$ cat config.mk
export PLATFORM = asap7
export DESIGN_NAME = wb4_initiator
export DESIGN_NICKNAME = d
export VERILOG_FILES = /design/src/rtl/wb4_initiator.sv
export SDC_FILE = /design/constraint.sdc
export NUM_CORES = 1
export LEC_CHECK = 0
export ABC_AREA = 0
export ABC_CLOCK_PERIOD_IN_PS = 182
export BUFFER_PORTS_ARGS = -buffer_cell BUFx2_ASAP7_75t_R
export CORE_MARGIN = 1.2
export CORE_UTILIZATION = 45
export CORNER = BC
export CTS_CLUSTER_DIAMETER = 10
export DETAILED_ROUTE_END_ITERATION = 16
export PLACE_DENSITY_LB_ADDON = 0.3
export SYNTH_ARGS = -nofsm -noshare
export SYNTH_HDL_FRONTEND = slang
export SYNTH_SLANG_ARGS = --single-unit
$ cat constraint.sdc
# times in ps, capacitances in fF
create_clock -name clk -period 182 [get_ports clk]
set_input_delay 36.4 -clock clk [delete_from_list [all_inputs] [get_ports clk]]
set_output_delay 36.4 -clock clk [all_outputs]
set_load 1 [all_outputs]
$ cat src/rtl/wb4_initiator.sv
// Wishbone B4 classic initiator: one valid/ready command becomes one single
// read/write bus cycle, and its result is returned on a valid/ready response port.
module wb4_initiator #(
  parameter int ADDR_W         = 32,
  parameter int DATA_W         = 32,
  parameter int TIMEOUT_CYCLES = 256
) (
  input  logic                clk,
  input  logic                rst,
  input  logic                cmd_valid,
  output logic                cmd_ready,
  input  logic                cmd_we,
  input  logic [ADDR_W-1:0]   cmd_adr,
  input  logic [DATA_W-1:0]   cmd_dat,
  input  logic [DATA_W/8-1:0] cmd_sel,
  output logic                rsp_valid,
  input  logic                rsp_ready,
  output logic [DATA_W-1:0]   rsp_dat,
  output logic                rsp_err,
  output logic                rsp_tmo,
  output logic                wb_cyc,
  output logic                wb_stb,
  output logic                wb_we,
  output logic [ADDR_W-1:0]   wb_adr,
  output logic [DATA_W-1:0]   wb_dat_o,
  output logic [DATA_W/8-1:0] wb_sel,
  input  logic [DATA_W-1:0]   wb_dat_i,
  input  logic                wb_ack,
  input  logic                wb_err
);
  localparam int SEL_W = DATA_W / 8;
  localparam int CNT_W = (TIMEOUT_CYCLES < 2) ? 1 : $clog2(TIMEOUT_CYCLES);
  localparam logic [CNT_W-1:0] CNT_LAST =
    (TIMEOUT_CYCLES == 0) ? CNT_W'(0) : CNT_W'(TIMEOUT_CYCLES - 1);

  typedef enum logic [1:0] {IDLE, BUS, RESP} state_e;

  state_e              state_q, state_d;
  logic [CNT_W-1:0]    cnt_q, cnt_d;
  logic                cmd_ready_q, cmd_ready_d;
  logic                rsp_valid_q, rsp_valid_d;
  logic [DATA_W-1:0]   rsp_dat_q, rsp_dat_d;
  logic                rsp_err_q, rsp_err_d;
  logic                rsp_tmo_q, rsp_tmo_d;
  logic                cyc_q, cyc_d;
  logic                stb_q, stb_d;
  logic                we_q, we_d;
  logic [ADDR_W-1:0]   adr_q, adr_d;
  logic [DATA_W-1:0]   dat_q, dat_d;
  logic [SEL_W-1:0]    sel_q, sel_d;
  logic                done;

  always_comb begin
    state_d     = state_q;
    cnt_d       = cnt_q;
    cmd_ready_d = cmd_ready_q;
    rsp_valid_d = rsp_valid_q;
    rsp_dat_d   = rsp_dat_q;
    rsp_err_d   = rsp_err_q;
    rsp_tmo_d   = rsp_tmo_q;
    cyc_d       = cyc_q;
    stb_d       = stb_q;
    we_d        = we_q;
    adr_d       = adr_q;
    dat_d       = dat_q;
    sel_d       = sel_q;
    done        = 1'b0;
    case (state_q)
      IDLE: begin
        if (cmd_valid && cmd_ready_q) begin
          we_d        = cmd_we;
          adr_d       = cmd_adr;
          dat_d       = cmd_dat;
          sel_d       = cmd_sel;
          cyc_d       = 1'b1;
          stb_d       = 1'b1;
          cmd_ready_d = 1'b0;
          cnt_d       = '0;
          state_d     = BUS;
        end
      end
      BUS: begin
        // ERR beats ACK beats timeout when several coincide.
        if (wb_err) begin
          done      = 1'b1;
          rsp_err_d = 1'b1;
          rsp_tmo_d = 1'b0;
          rsp_dat_d = '0;
        end else if (wb_ack) begin
          done      = 1'b1;
          rsp_err_d = 1'b0;
          rsp_tmo_d = 1'b0;
          rsp_dat_d = we_q ? '0 : wb_dat_i;
        end else if (TIMEOUT_CYCLES != 0 && cnt_q == CNT_LAST) begin
          done      = 1'b1;
          rsp_err_d = 1'b1;
          rsp_tmo_d = 1'b1;
          rsp_dat_d = '0;
        end else if (cnt_q != '1) begin
          cnt_d = cnt_q + 1'b1;
        end
        if (done) begin
          cyc_d       = 1'b0;
          stb_d       = 1'b0;
          rsp_valid_d = 1'b1;
          state_d     = RESP;
        end
      end
      RESP: begin
        if (rsp_ready) begin
          rsp_valid_d = 1'b0;
          rsp_err_d   = 1'b0;
          rsp_tmo_d   = 1'b0;
          rsp_dat_d   = '0;
          cmd_ready_d = 1'b1;
          state_d     = IDLE;
        end
      end
      default: begin
        state_d     = IDLE;
        cmd_ready_d = 1'b1;
        cyc_d       = 1'b0;
        stb_d       = 1'b0;
        rsp_valid_d = 1'b0;
      end
    endcase
  end

  always_ff @(posedge clk) begin
    if (rst) begin
      state_q     <= IDLE;
      cnt_q       <= '0;
      cmd_ready_q <= 1'b1;
      rsp_valid_q <= 1'b0;
      rsp_dat_q   <= '0;
      rsp_err_q   <= 1'b0;
      rsp_tmo_q   <= 1'b0;
      cyc_q       <= 1'b0;
      stb_q       <= 1'b0;
      we_q        <= 1'b0;
      adr_q       <= '0;
      dat_q       <= '0;
      sel_q       <= '0;
    end else begin
      state_q     <= state_d;
      cnt_q       <= cnt_d;
      cmd_ready_q <= cmd_ready_d;
      rsp_valid_q <= rsp_valid_d;
      rsp_dat_q   <= rsp_dat_d;
      rsp_err_q   <= rsp_err_d;
      rsp_tmo_q   <= rsp_tmo_d;
      cyc_q       <= cyc_d;
      stb_q       <= stb_d;
      we_q        <= we_d;
      adr_q       <= adr_d;
      dat_q       <= dat_d;
      sel_q       <= sel_d;
    end
  end

  assign cmd_ready = cmd_ready_q;
  assign rsp_valid = rsp_valid_q;
  assign rsp_dat   = rsp_dat_q;
  assign rsp_err   = rsp_err_q;
  assign rsp_tmo   = rsp_tmo_q;
  assign wb_cyc    = cyc_q;
  assign wb_stb    = stb_q;
  assign wb_we     = we_q;
  assign wb_adr    = adr_q;
  assign wb_dat_o  = dat_q;
  assign wb_sel    = sel_q;
endmodule

==> results of run 1 <==
-- metal layers --
metal,track usage,vias to the layer above
M5,0.0513,0
M2,0.191,3004
M1,-,2377
M6,0,0
M3,0.186,393
M7,0,-
M4,0.0343,145
-- worst paths after layout --
path,endpoint,startpoint,cells past startpoint,slack (ps)
max,rsp_dat[27]$_SDFFE_PP0P_,state_q[0]$_SDFFE_PP0P_,6,-3
min,rsp_err$_SDFFE_PP0P_,wb_ack,3,3
max reg2reg,rsp_dat[27]$_SDFFE_PP0P_,state_q[0]$_SDFFE_PP0P_,6,-3
min reg2reg,cnt_q[2]$_SDFFE_PP0P_,cnt_q[2]$_SDFFE_PP0P_,2,47
-- cells by family (layout without fill, tap and decap cells) --
family          after synthesis  count (layout)
flops                       116             116
simple gates                169             169
buf+inv                     155             432
compound gates              131             131
-- state kept, by name, indices dropped and copies added (netlist names) --
register	flops
wb_we	1
rsp_err	1
cmd_ready	1
wb_dat_o	32
rsp_dat	32
wb_stb	1
state_q	2
wb_sel	4
cnt_q	8
rsp_valid	1
wb_adr	32
rsp_tmo	1
-- per-stage QoR --
step / cell area [µm²] / power [mW] / hold slack, ps / util
2_1_floorplan: 72.1 / 1.45 / 37.7 / -
3_3_place_gp: 90.8 / 1.62 / 46.7 / 0.581
3_5_place_dp: 90.8 / 1.62 / 47.0 / 0.581
4_1_cts: 99.1 / 2.90 / 1.13 / 0.634
5_1_grt: 99.4 / 2.96 / 1.16 / 0.636
6_report: 99.4 / 2.89 / 3.15 / 0.636
-- cell usage after synthesis (2+ instances only) --
cell type	instances
BUFx2	32
OAI21x1	4
AO32x1	2
AND3x1	33
AND2x2	3
INVx1	116
BUFx6f	6
OR4x1	4
AND4x1	2
AO21x1	9
NAND2x1	7
AO21x2	29
OR2x2	73
NOR2x1	36
OR3x1	6
OA21x2	4
AOI21x1	3
OA22x2	4
OA211x2	73
DFFHQNx1	116
-- tightest hold or removal path: stages --
cell	delay, ps
BUFx2	12
AO221x1	18
AOI21x1	7
-- power breakdown --
group	total [mW]	internal (mW)	switching, mW	leakage [nW]
Sequential	1.11	1.08	0.0267	18.9
Clock	1.27	0.861	0.409	5.49
Combinational	0.513	0.284	0.228	43.5
Total	2.89	2.22	0.663	67.9
-- repair_timing --
item,CTS,global route
pin swaps,3,10
cloned,0,1
resized for setup,1,7
endpoints found under the hold margin,33,0
setup buffers,1,0
hold buffers,33,0
endpoints found under the setup margin,6,78
-- final cells by class --
cell class                      count  share of cell area
Sequential cell                   116               0.341
Multi-Input combinational cell    300               0.301
Timing Repair Buffer              285               0.222
Clock buffer                       27              0.0559
Inverter                          116              0.0513
Tap cell                           92              0.0270
Clock inverter                      4             0.00293
==> impl_results.md, run 1 <==
* Outcome: complete, but fails checks
* Failing checks: negative setup slack
* Syn Area/Cell at 0.126 µm²
* Core ar. at 156 µm²
* CP endpoint kind: flip-flop
* Xor and xnor fraction of the mapped netlist area at 0
* CP top delay family: simple AND/OR/NAND/NOR gates
* Maximum vdd drop at 0.00847 V
* Overall fraction of global-route tracks in use at 0.0943
* Compound-Gate Fraction of Synth Area at 0.205
* Slew at the pin closest to its max-slew limit at 116 ps
* Antenna cell count at 0
* GP Congestion at 0.574
* M3 wire length at 832 µm
* Crit-path most repeated cell: BUFx6f
* Synth warn at 1
* Placed Cells at 875
* Synth Instances at 571
* FF/Latch Area at 33.8 µm²
* Ports at 214
* M4 Wirelength at 167 µm
* M2 wire length at 620 µm
* Headroom to the max-slew limit at 0.637
* Initial drt markers at 131
* Clock latency on the worst-skew pair at 60 ps
* Average vias per placed instance at 6.30
* Buffers on Ports at 213
* Die footprint at 227 µm²
* Max H-tree Level at 4
* Fraction of layout cells with a size suffix above 1 at 0.600
* Worst setup SP type: flip-flop
* Place WS at -2.73 ps
* Top Metal Used: M5
* CP max-delay cell: DFFHQNx1
* RSZ-0062 raised after global routing: yes
* Die span in x at 15.1 µm
* Fmax achieved at 5.41 GHz
* Largest net degree at the start of global routing at 76
* Ys flop type: DFFHQNx1
* Bufs on Longest Clock Path at 2
* Final setup margin at -2.75 ps
* Simple-Gate Fraction of Synth Area at 0.209
* Clock edge transition at the registers on the reported setup and hold paths at 11 ps
* Mapped cell area at 72.1 µm²
* Post-synth ARST share at 0
* Post-route ant nets at 0
* PwrDens at 29100 nW/µm²
* Tcrit/Tclk final at 1.02
* Pins Over Slew Limit at 0
* Vias post-DR at 5919
* Vias in the first global route at 5821
* Post-route setup TNS at -19.4 ps
* # DRC at 0
* Hold Fails Final Rpt at 0
* Worst hold-check path type: primary input to flip-flop
* Area grow syn2layout at 37.9%
* Crit Path Max Fanout at 15
* Crit-path cells: BUFx6f, OR4x2, OA22x2, BUFx6f, AND3x1, AO21x2
* Leakage at 67.9 nW
* Clock Skew at 3.44 ps
* Multi-input logic area at 29.9 µm²
* Synthesized net count at 678
* Adder-cell share of the synthesized area at 0
* Bufs and invs on worst path at 2
* Critical path arrival at 239 ps
* Die height at 15.1 µm
* First-pass GRT wire length at 2760 µm
* Fillers at 803
* Initial Utilization at 0.461
* CTS tree: done
* Tmin final at 185 ps
* Slowest stage delay, CP at 44 ps
* Max Cap Violations at 0
* Distinct cells, synth at 29
* Commonest non-fill, non-tap cell in the layout: BUFx2
* Global route overflow at 0
* Final non-filler cell total at 940
* CTS sink cnt at 116
* Area fraction of the dominant cell type after synthesis at 0.469
* Nets at 943
* Dpl hpwl at 1290 µm
* Synth Register Bits at 116
* Final wirelength at 1760 µm
* Root Driver: BUFx4
* Largest area contributor in the netlist: DFFHQNx1
* Setup-failing EPs final at 12
* Most frequent cells in the layout: 248 x BUFx2, 115 x INVx1, 115 x DFFHQNx1, 73 x OR2x2, 73 x OA211x2
* 1st-pass router iterations at 4
* Routed WL per cell at 1.87 µm
* Largest family of logic cells by synthesized area: simple AND/OR/NAND/NOR gates
* CTS buffer count at 17
* Crit path kind: flip-flop to flip-flop
* Seq/Total Area, Yosys at 0.469
* Top cells by area, synth: DFFHQNx1 47%, OA211x2 12%, OR2x2 8.9%
* Worst Path Required at 236 ps
* FP Rows at 46
Power figures use the tool's default switching activity.
==> run 2: changes to the inputs <==
Settings changed: ABC_CLOCK_PERIOD_IN_PS 182 to 180.
Clock period 182 ps to 180 ps, I/O delays scaled along.
==> run 2 against run 1 <==
The run still ends with negative setup slack unresolved. First-iteration DRC count rose by 23%. Count of clock-buffer cells in the layout up 1. Final cell count is 0.74% higher. Sequential share of layout area shrank 0.26 points. Combinational power is 3% higher. Non-clock buffer count up 7. Register-to-register slack worse by 3 ps. Power increased by 2.9%. Critical endpoint is now rsp_dat[2]$_SDFFE_PP0P_.
==> impl_results.md, run 2 (synthesis results as in run 1) <==
* CP endpoint kind: flip-flop
* Dpl hpwl at 1300 µm (+0.96%)
* Maximum vdd drop at 0.00832 V (-1.8%)
* Average vias per placed instance at 6.31 (+0.25%)
* Most frequent cells in the layout: 247 x BUFx2, 115 x INVx1, 115 x DFFHQNx1, 73 x OR2x2, 73 x OA211x2
* Clock latency on the worst-skew pair at 60 ps (about the same)
* Commonest non-fill, non-tap cell in the layout: BUFx2
* Die height at 15.1 µm (unchanged)
* R2R cell count at 6 (unchanged)
* Switching Fraction at 0.227 (-0.00281)
* Crit path kind: flip-flop to flip-flop
* Largest net degree at the start of global routing at 76 (unchanged)
* Vias in the first global route at 5914 (+1.6%)
* Routed WL per cell at 1.88 µm (+0.50%)
* Critical path arrival at 237 ps (-3 ps)
* First-pass GRT wire length at 2790 µm (+1.4%)
* CP top delay family: simple AND/OR/NAND/NOR gates
* CTS tree: done
* Antenna cell count at 0 (unchanged)
* Fmax achieved at 5.39 GHz (-0.42%)
* Bufs on Longest Clock Path at 2 (unchanged)
* Worst Path Required at 231 ps (-5 ps)
* FP Rows at 46 (unchanged)
* Worst setup SP type: flip-flop
* Failing checks: negative setup slack
* Nets at 950 (+0.74%)
* Bufs and invs on worst path at 1 (-1)
* Setup slack, reg-to-reg at -6 ps (-3 ps)
* Setup-failing EPs final at 42 (+30)
* Ports at 214 (unchanged)
* Switch Pwr at 0.674 mW (+1.6%)
* Crit Path Max Fanout at 14 (-1)
* Sequential power share at 0.376 (-0.007)
* Reg2reg start: cnt_q[3]$_SDFFE_PP0P_
* Fillers at 784 (-2.4%)
* Reg2reg end: rsp_dat[2]$_SDFFE_PP0P_
* Hold path startpoint: wb_ack
* Max Cap Violations at 0 (unchanged)
* Post-route ant nets at 0 (unchanged)
* Global route overflow at 0 (unchanged)
* Die span in x at 15.1 µm (unchanged)
* Max H-tree Level at 4 (unchanged)
* Clock power share at 0.446 (+0.007)
* Worst Hold End: rsp_err$_SDFFE_PP0P_
* Initial drt markers at 161 (+23%)
* Initial Utilization at 0.461 (unchanged)
* Tcrit/Tclk final at 1.03 (+0.0156)
* Worst hold-check path type: primary input to flip-flop
* Core ar. at 156 µm² (unchanged)
* PwrDens at 29700 nW/µm² (+2.1%)
* Buffers on Ports at 213 (unchanged)
* Hold slack final at 5.16 ps (+2.01 ps)
* CTS buffer count at 17 (unchanged)
* RSZ-0062 raised after global routing: yes
* Worst Hold Depth at 3 (unchanged)
* CP max-delay cell: OR5x2
* Root Driver: BUFx4
* Hold Fails Final Rpt at 0 (unchanged)
* Headroom to the max-slew limit at 0.695 (+0.0582)
* Final wirelength at 1780 µm (+1.3%)
* Crit-path cells: OR5x2, NOR2x2, OA22x2, BUFx6f, AND3x1, AO21x2
* Clock Skew at 3.25 ps (-0.193 ps)
* Overall fraction of global-route tracks in use at 0.0949 (+0.000652)
* CTS sink cnt at 116 (unchanged)
* Comb pwr share at 0.178 (about the same)
* Tmin final at 186 ps (+0.785 ps)
* Outcome: complete, but fails checks
* # DRC at 0 (unchanged)
* Clock edge transition at the registers on the reported setup and hold paths at 10 ps (about the same)
* Int Pwr at 2.30 mW (+3.3%)
* Layout Utilization at 0.641 (+0.00494)
* 1st-pass router iterations at 4 (unchanged)
* Slowest stage delay, CP at 46 ps (+2 ps)
* Vias post-DR at 5978 (+1.0%)
* Pins Over Slew Limit at 0 (unchanged)
* Final setup margin at -5.54 ps (-2.79 ps)
* Fraction of layout cells with a size suffix above 1 at 0.602 (+0.00210)
* Area grow syn2layout at 38.9%
* Leakage at 68.7 nW (+1.2%)
* GP Congestion at 0.568 (-0.98%)
* Slew at the pin closest to its max-slew limit at 97.6 ps (-18.6 ps)
* Die footprint at 227 µm² (unchanged)
==> run 2: how the worst max path moves through the flow <==
stage / cells after the start / startpoint / slack, ps / endpoint
after floorplan: 7 / cnt_q[0]$_SDFFE_PP0P_ / -15 / rsp_dat[10]$_SDFFE_PP0P_
after detailed placement: 6 / cnt_q[4]$_SDFFE_PP0P_ / -8 / cnt_q[2]$_SDFFE_PP0P_
after global placement: 6 / cnt_q[4]$_SDFFE_PP0P_ / -6 / cnt_q[2]$_SDFFE_PP0P_
final: 6 / cnt_q[3]$_SDFFE_PP0P_ / -6 / rsp_dat[2]$_SDFFE_PP0P_
after global routing: 6 / cnt_q[3]$_SDFFE_PP0P_ / -9 / rsp_dat[23]$_SDFFE_PP0P_
after CTS: 6 / cnt_q[3]$_SDFFE_PP0P_ / -3 / cnt_q[4]$_SDFFE_PP0P_
==> run 2: stage by stage <==
step	worst slack [ps]	total power [mW]	std cells	cell area, µm²	TNS (ps)
finish	-5.54	2.97	947	100	-134
global route	-8.67	3.04	947	100	-247
CTS	-2.57	2.98	943	99.7	-34.5
detailed placement	-8.01	1.65	876	90.9	-178
global placement	-6.22	1.64	876	90.9	-114
floorplan	-15.2	1.46	571	72.1	-453
==> run 2: area by class of cell <==
type | count | area (µm²) | share of cell area
repair buffers | 292 | 22.6 | 0.226
clock buffers | 28 | 5.83 | 0.0582
inverters | 116 | 5.10 | 0.0510
flip-flops and latches | 116 | 33.8 | 0.338
multi-input cells | 300 | 29.9 | 0.298
clock inverters | 3 | 0.219 | 0.00218
well taps | 92 | 2.68 | 0.0268
==> run 2: repair_timing <==
action	4_1_cts	5_1_grt
gates resized for setup	3	4
endpoints found under the hold margin	33	0
setup buffers	2	3
hold buffers	33	0
endpoints found under the setup margin	35	45
pin swaps	14	9
gates cloned	1	1
==> run 2: power groups by stage <==
stage | combinational [mW] | sequential (mW) | clock (mW)
6_report | 0.530 | 1.12 | 1.32
2_1_floorplan | 0.321 | 1.14 | 0
3_3_place_gp | 0.496 | 1.15 | 0
5_1_grt | 0.554 | 1.12 | 1.37
4_1_cts | 0.524 | 1.12 | 1.34
3_5_place_dp | 0.501 | 1.15 | 0
==> run 2: worst min-delay path, delay by kind of cell <==
family | cells | cell delay (ps)
buf+inv | 1 | 12
compound gates | 2 | 27
==> run 2: metal layers <==
| metal | wire length, µm | up-vias | track usage |
|---|---|---|---|
| M1 | - | 2391 | - |
| M2 | 634 | 3058 | 0.191 |
| M3 | 824 | 368 | 0.184 |
| M4 | 162 | 161 | 0.0366 |
| M5 | 159 | 0 | 0.0558 |
| M6 | 0 | 0 | 0 |
| M7 | 0 | - | 0 |
==> run 3: changes to the inputs <==
Settings changed: CORE_ASPECT_RATIO from default to 2.
==> run 3 against run 2 <==
The flow still finishes with violations (negative setup slack). Worst hold slack gained 4.2 ps. Wire length grew 2.5%. Final cell count grew 4.4%. Count of clock-buffer cells in the layout shrank 2. Clock power shrank 9.8%. Clock skew grew 0.55 ps. First-iteration DRC count shrank 14%. Flip-flop and latch count is the same. Utilization grew 1.6 points. Fmax is essentially flat.
==> impl_results.md, run 3 (synthesis results as in run 1) <==
* Outcome: complete, but fails checks
* Failing checks: negative setup slack
* Initial Utilization at 0.464 (+0.00251)
* Post-route ant nets at 0 (unchanged)
* Final setup margin at -5.55 ps (-0.0105 ps)
* Place WS at -7.75 ps (+0.259 ps)
* Antenna cell count at 0 (unchanged)
* Root Driver: BUFx4
* Crit Path Max Fanout at 6 (-8)
* Tcrit/Tclk final at 1.03 (about the same)
* First-pass GRT wire length at 2810 µm (+0.50%)
* Slew at the pin closest to its max-slew limit at 95.8 ps (-1.82 ps)
* Die footprint at 230 µm² (+1.6%)
* Largest net degree at the start of global routing at 75 (-1.3%)
* Worst setup SP type: flip-flop
* Tmin final at 186 ps (+0.0105 ps)
* CTS sink cnt at 116 (unchanged)
* Headroom to the max-slew limit at 0.701 (+0.00569)
* Most frequent cells in the layout: 247 x BUFx2, 115 x INVx1, 115 x DFFHQNx1, 73 x OR2x2, 73 x OA211x2
* Nets at 954 (+0.42%)
* Clock edge transition at the registers on the reported setup and hold paths at 11 ps (about the same)
* CP max-delay cell: OR5x2
* FP Rows at 65 (+41%)
* Fillers at 837 (+6.8%)
* Crit-path most repeated cell: BUFx3
* RSZ-0062 raised after global routing: yes
* CTS tree: done
* R2R cell count at 6 (unchanged)
* Sequential power share at 0.391 (+0.015)
* Max H-tree Level at 4 (unchanged)
* Power, Total at 2.86 mW (-3.7%)
* Leakage at 69.7 nW (+1.4%)
* Final wirelength at 1820 µm (+2.5%)
* CP endpoint kind: flip-flop
* Pins Over Slew Limit at 0 (unchanged)
* Overall fraction of global-route tracks in use at 0.0959 (+0.000964)
* Average vias per placed instance at 5.97 (-5.4%)
* Routed WL per cell at 1.84 µm (-1.9%)
* Clock Skew at 3.79 ps (+0.546 ps)
* CP top delay family: simple AND/OR/NAND/NOR gates
* Ports at 214 (unchanged)
* Slowest stage delay, CP at 45 ps (about the same)
* Dpl hpwl at 1370 µm (+4.9%)
* Bufs on Longest Clock Path at 2 (unchanged)
* Clock latency on the worst-skew pair at 62 ps (+2 ps)
* Initial drt markers at 138 (-14%)
* Commonest non-fill, non-tap cell in the layout: BUFx2
* Post-route setup TNS at -123 ps (+11.2 ps)
* Core ar. at 155 µm² (-0.54%)
* Area grow syn2layout at 41.6%
* Die height at 20.3 µm (+35%)
* Comb pwr share at 0.192 (+0.014)
* Buffers on Ports at 213 (unchanged)
* Bufs and invs on worst path at 2 (+1)
* GP Congestion at 0.558 (-1.8%)
* Switching Fraction at 0.237 (+0.0101)
* Critical path arrival at 232 ps (-5 ps)
* Hold Fails Final Rpt at 0 (unchanged)
* Maximum vdd drop at 0.00845 V (+1.6%)
* Vias post-DR at 5906 (-1.2%)
* Setup slack, reg-to-reg at -6 ps (about the same)
* Crit-path cells: OR5x2, BUFx3, OR2x2, AO21x2, BUFx3, AOI221x1
* Fraction of layout cells with a size suffix above 1 at 0.607 (+0.00418)
* Setup-failing EPs final at 39 (-7.1%)
* PwrDens at 28000 nW/µm² (-5.5%)
* Crit path kind: flip-flop to flip-flop
* Fmax achieved at 5.39 GHz (about the same)
* CTS buffer count at 17 (unchanged)
* 1st-pass router iterations at 4 (unchanged)
* Crit path depth at 6 (unchanged)
* Switch Pwr at 0.678 mW (+0.62%)
* Global route overflow at 0 (unchanged)
* Die span in x at 11.3 µm (-25%)
* # DRC at 0 (unchanged)
* Worst Path Required at 226 ps (-5 ps)
* Worst Hold Depth at 4 (+1)
* Worst hold-check path type: primary input to flip-flop
* Max Cap Violations at 0 (unchanged)
* Clock power share at 0.417 (-0.029)
* Vias in the first global route at 5996 (+1.4%)
* Int Pwr at 2.18 mW (-5.0%)
## run 3: tightest hold or removal path: stages
cell and delay [ps]:
BUFx2 11, INVx1 8, AO221x1 19, AOI21x1 7
## run 3: final cells by class
cell class / count / area [µm²] / area share
inverters: 116 / 5.10 / 0.0500
clock buffers: 26 / 5.00 / 0.0490
well taps: 130 / 3.79 / 0.0371
repair buffers: 296 / 24.0 / 0.235
multi-input cells: 300 / 29.9 / 0.293
clock inverters: 5 / 0.394 / 0.00386
flip-flops and latches: 116 / 33.8 / 0.332
## run 3: path summary, 6_finish.rpt
| kind | start | to |
|---|---|---|
| max | cnt_q[1]$_SDFFE_PP0P_ | cnt_q[3]$_SDFFE_PP0P_ |
| max reg2reg | cnt_q[1]$_SDFFE_PP0P_ | cnt_q[3]$_SDFFE_PP0P_ |
| min reg2reg | rsp_err$_SDFFE_PP0P_ | rsp_err$_SDFFE_PP0P_ |
| min | wb_err | rsp_err$_SDFFE_PP0P_ |
## run 3: power groups by stage
stage | Clock [mW] | Combinational, mW | Sequential, mW
6_report | 1.19 | 0.551 | 1.12
5_1_grt | 1.23 | 0.577 | 1.12
4_1_cts | 1.20 | 0.535 | 1.12
3_5_place_dp | 0 | 0.512 | 1.15
3_3_place_gp | 0 | 0.506 | 1.15
2_1_floorplan | 0 | 0.321 | 1.14
## run 3: per-layer routing
metal / global-route usage / part of all wire / wire length (µm)
M7: 0 / 0 / 0
M6: 0 / 0 / 0
M5: 0.0595 / 0.095 / 174
M4: 0.0378 / 0.083 / 152
M3: 0.205 / 0.51 / 934
M2: 0.164 / 0.31 / 563
## run 3: what timing repair did
action / CTS / global route
endpoints found under the setup margin: 39 / 89
resized for setup: 3 / 11
hold endpoints to repair: 33 / 0
setup buffers: 4 / 4
cloned: 1 / 2
hold buffers: 33 / 0
pin swaps: 5 / 9
## run 3: stage by stage
step	util	cell area [µm²]	hold WS (ps)	std cells
after global routing	0.657	102	6.69	989
final	0.657	102	9.37	989
after detailed placement	0.597	92.8	42.3	915
after CTS	0.650	101	7.03	984
after floorplan	-	72.1	37.7	571
after global placement	0.597	92.8	40.9	915
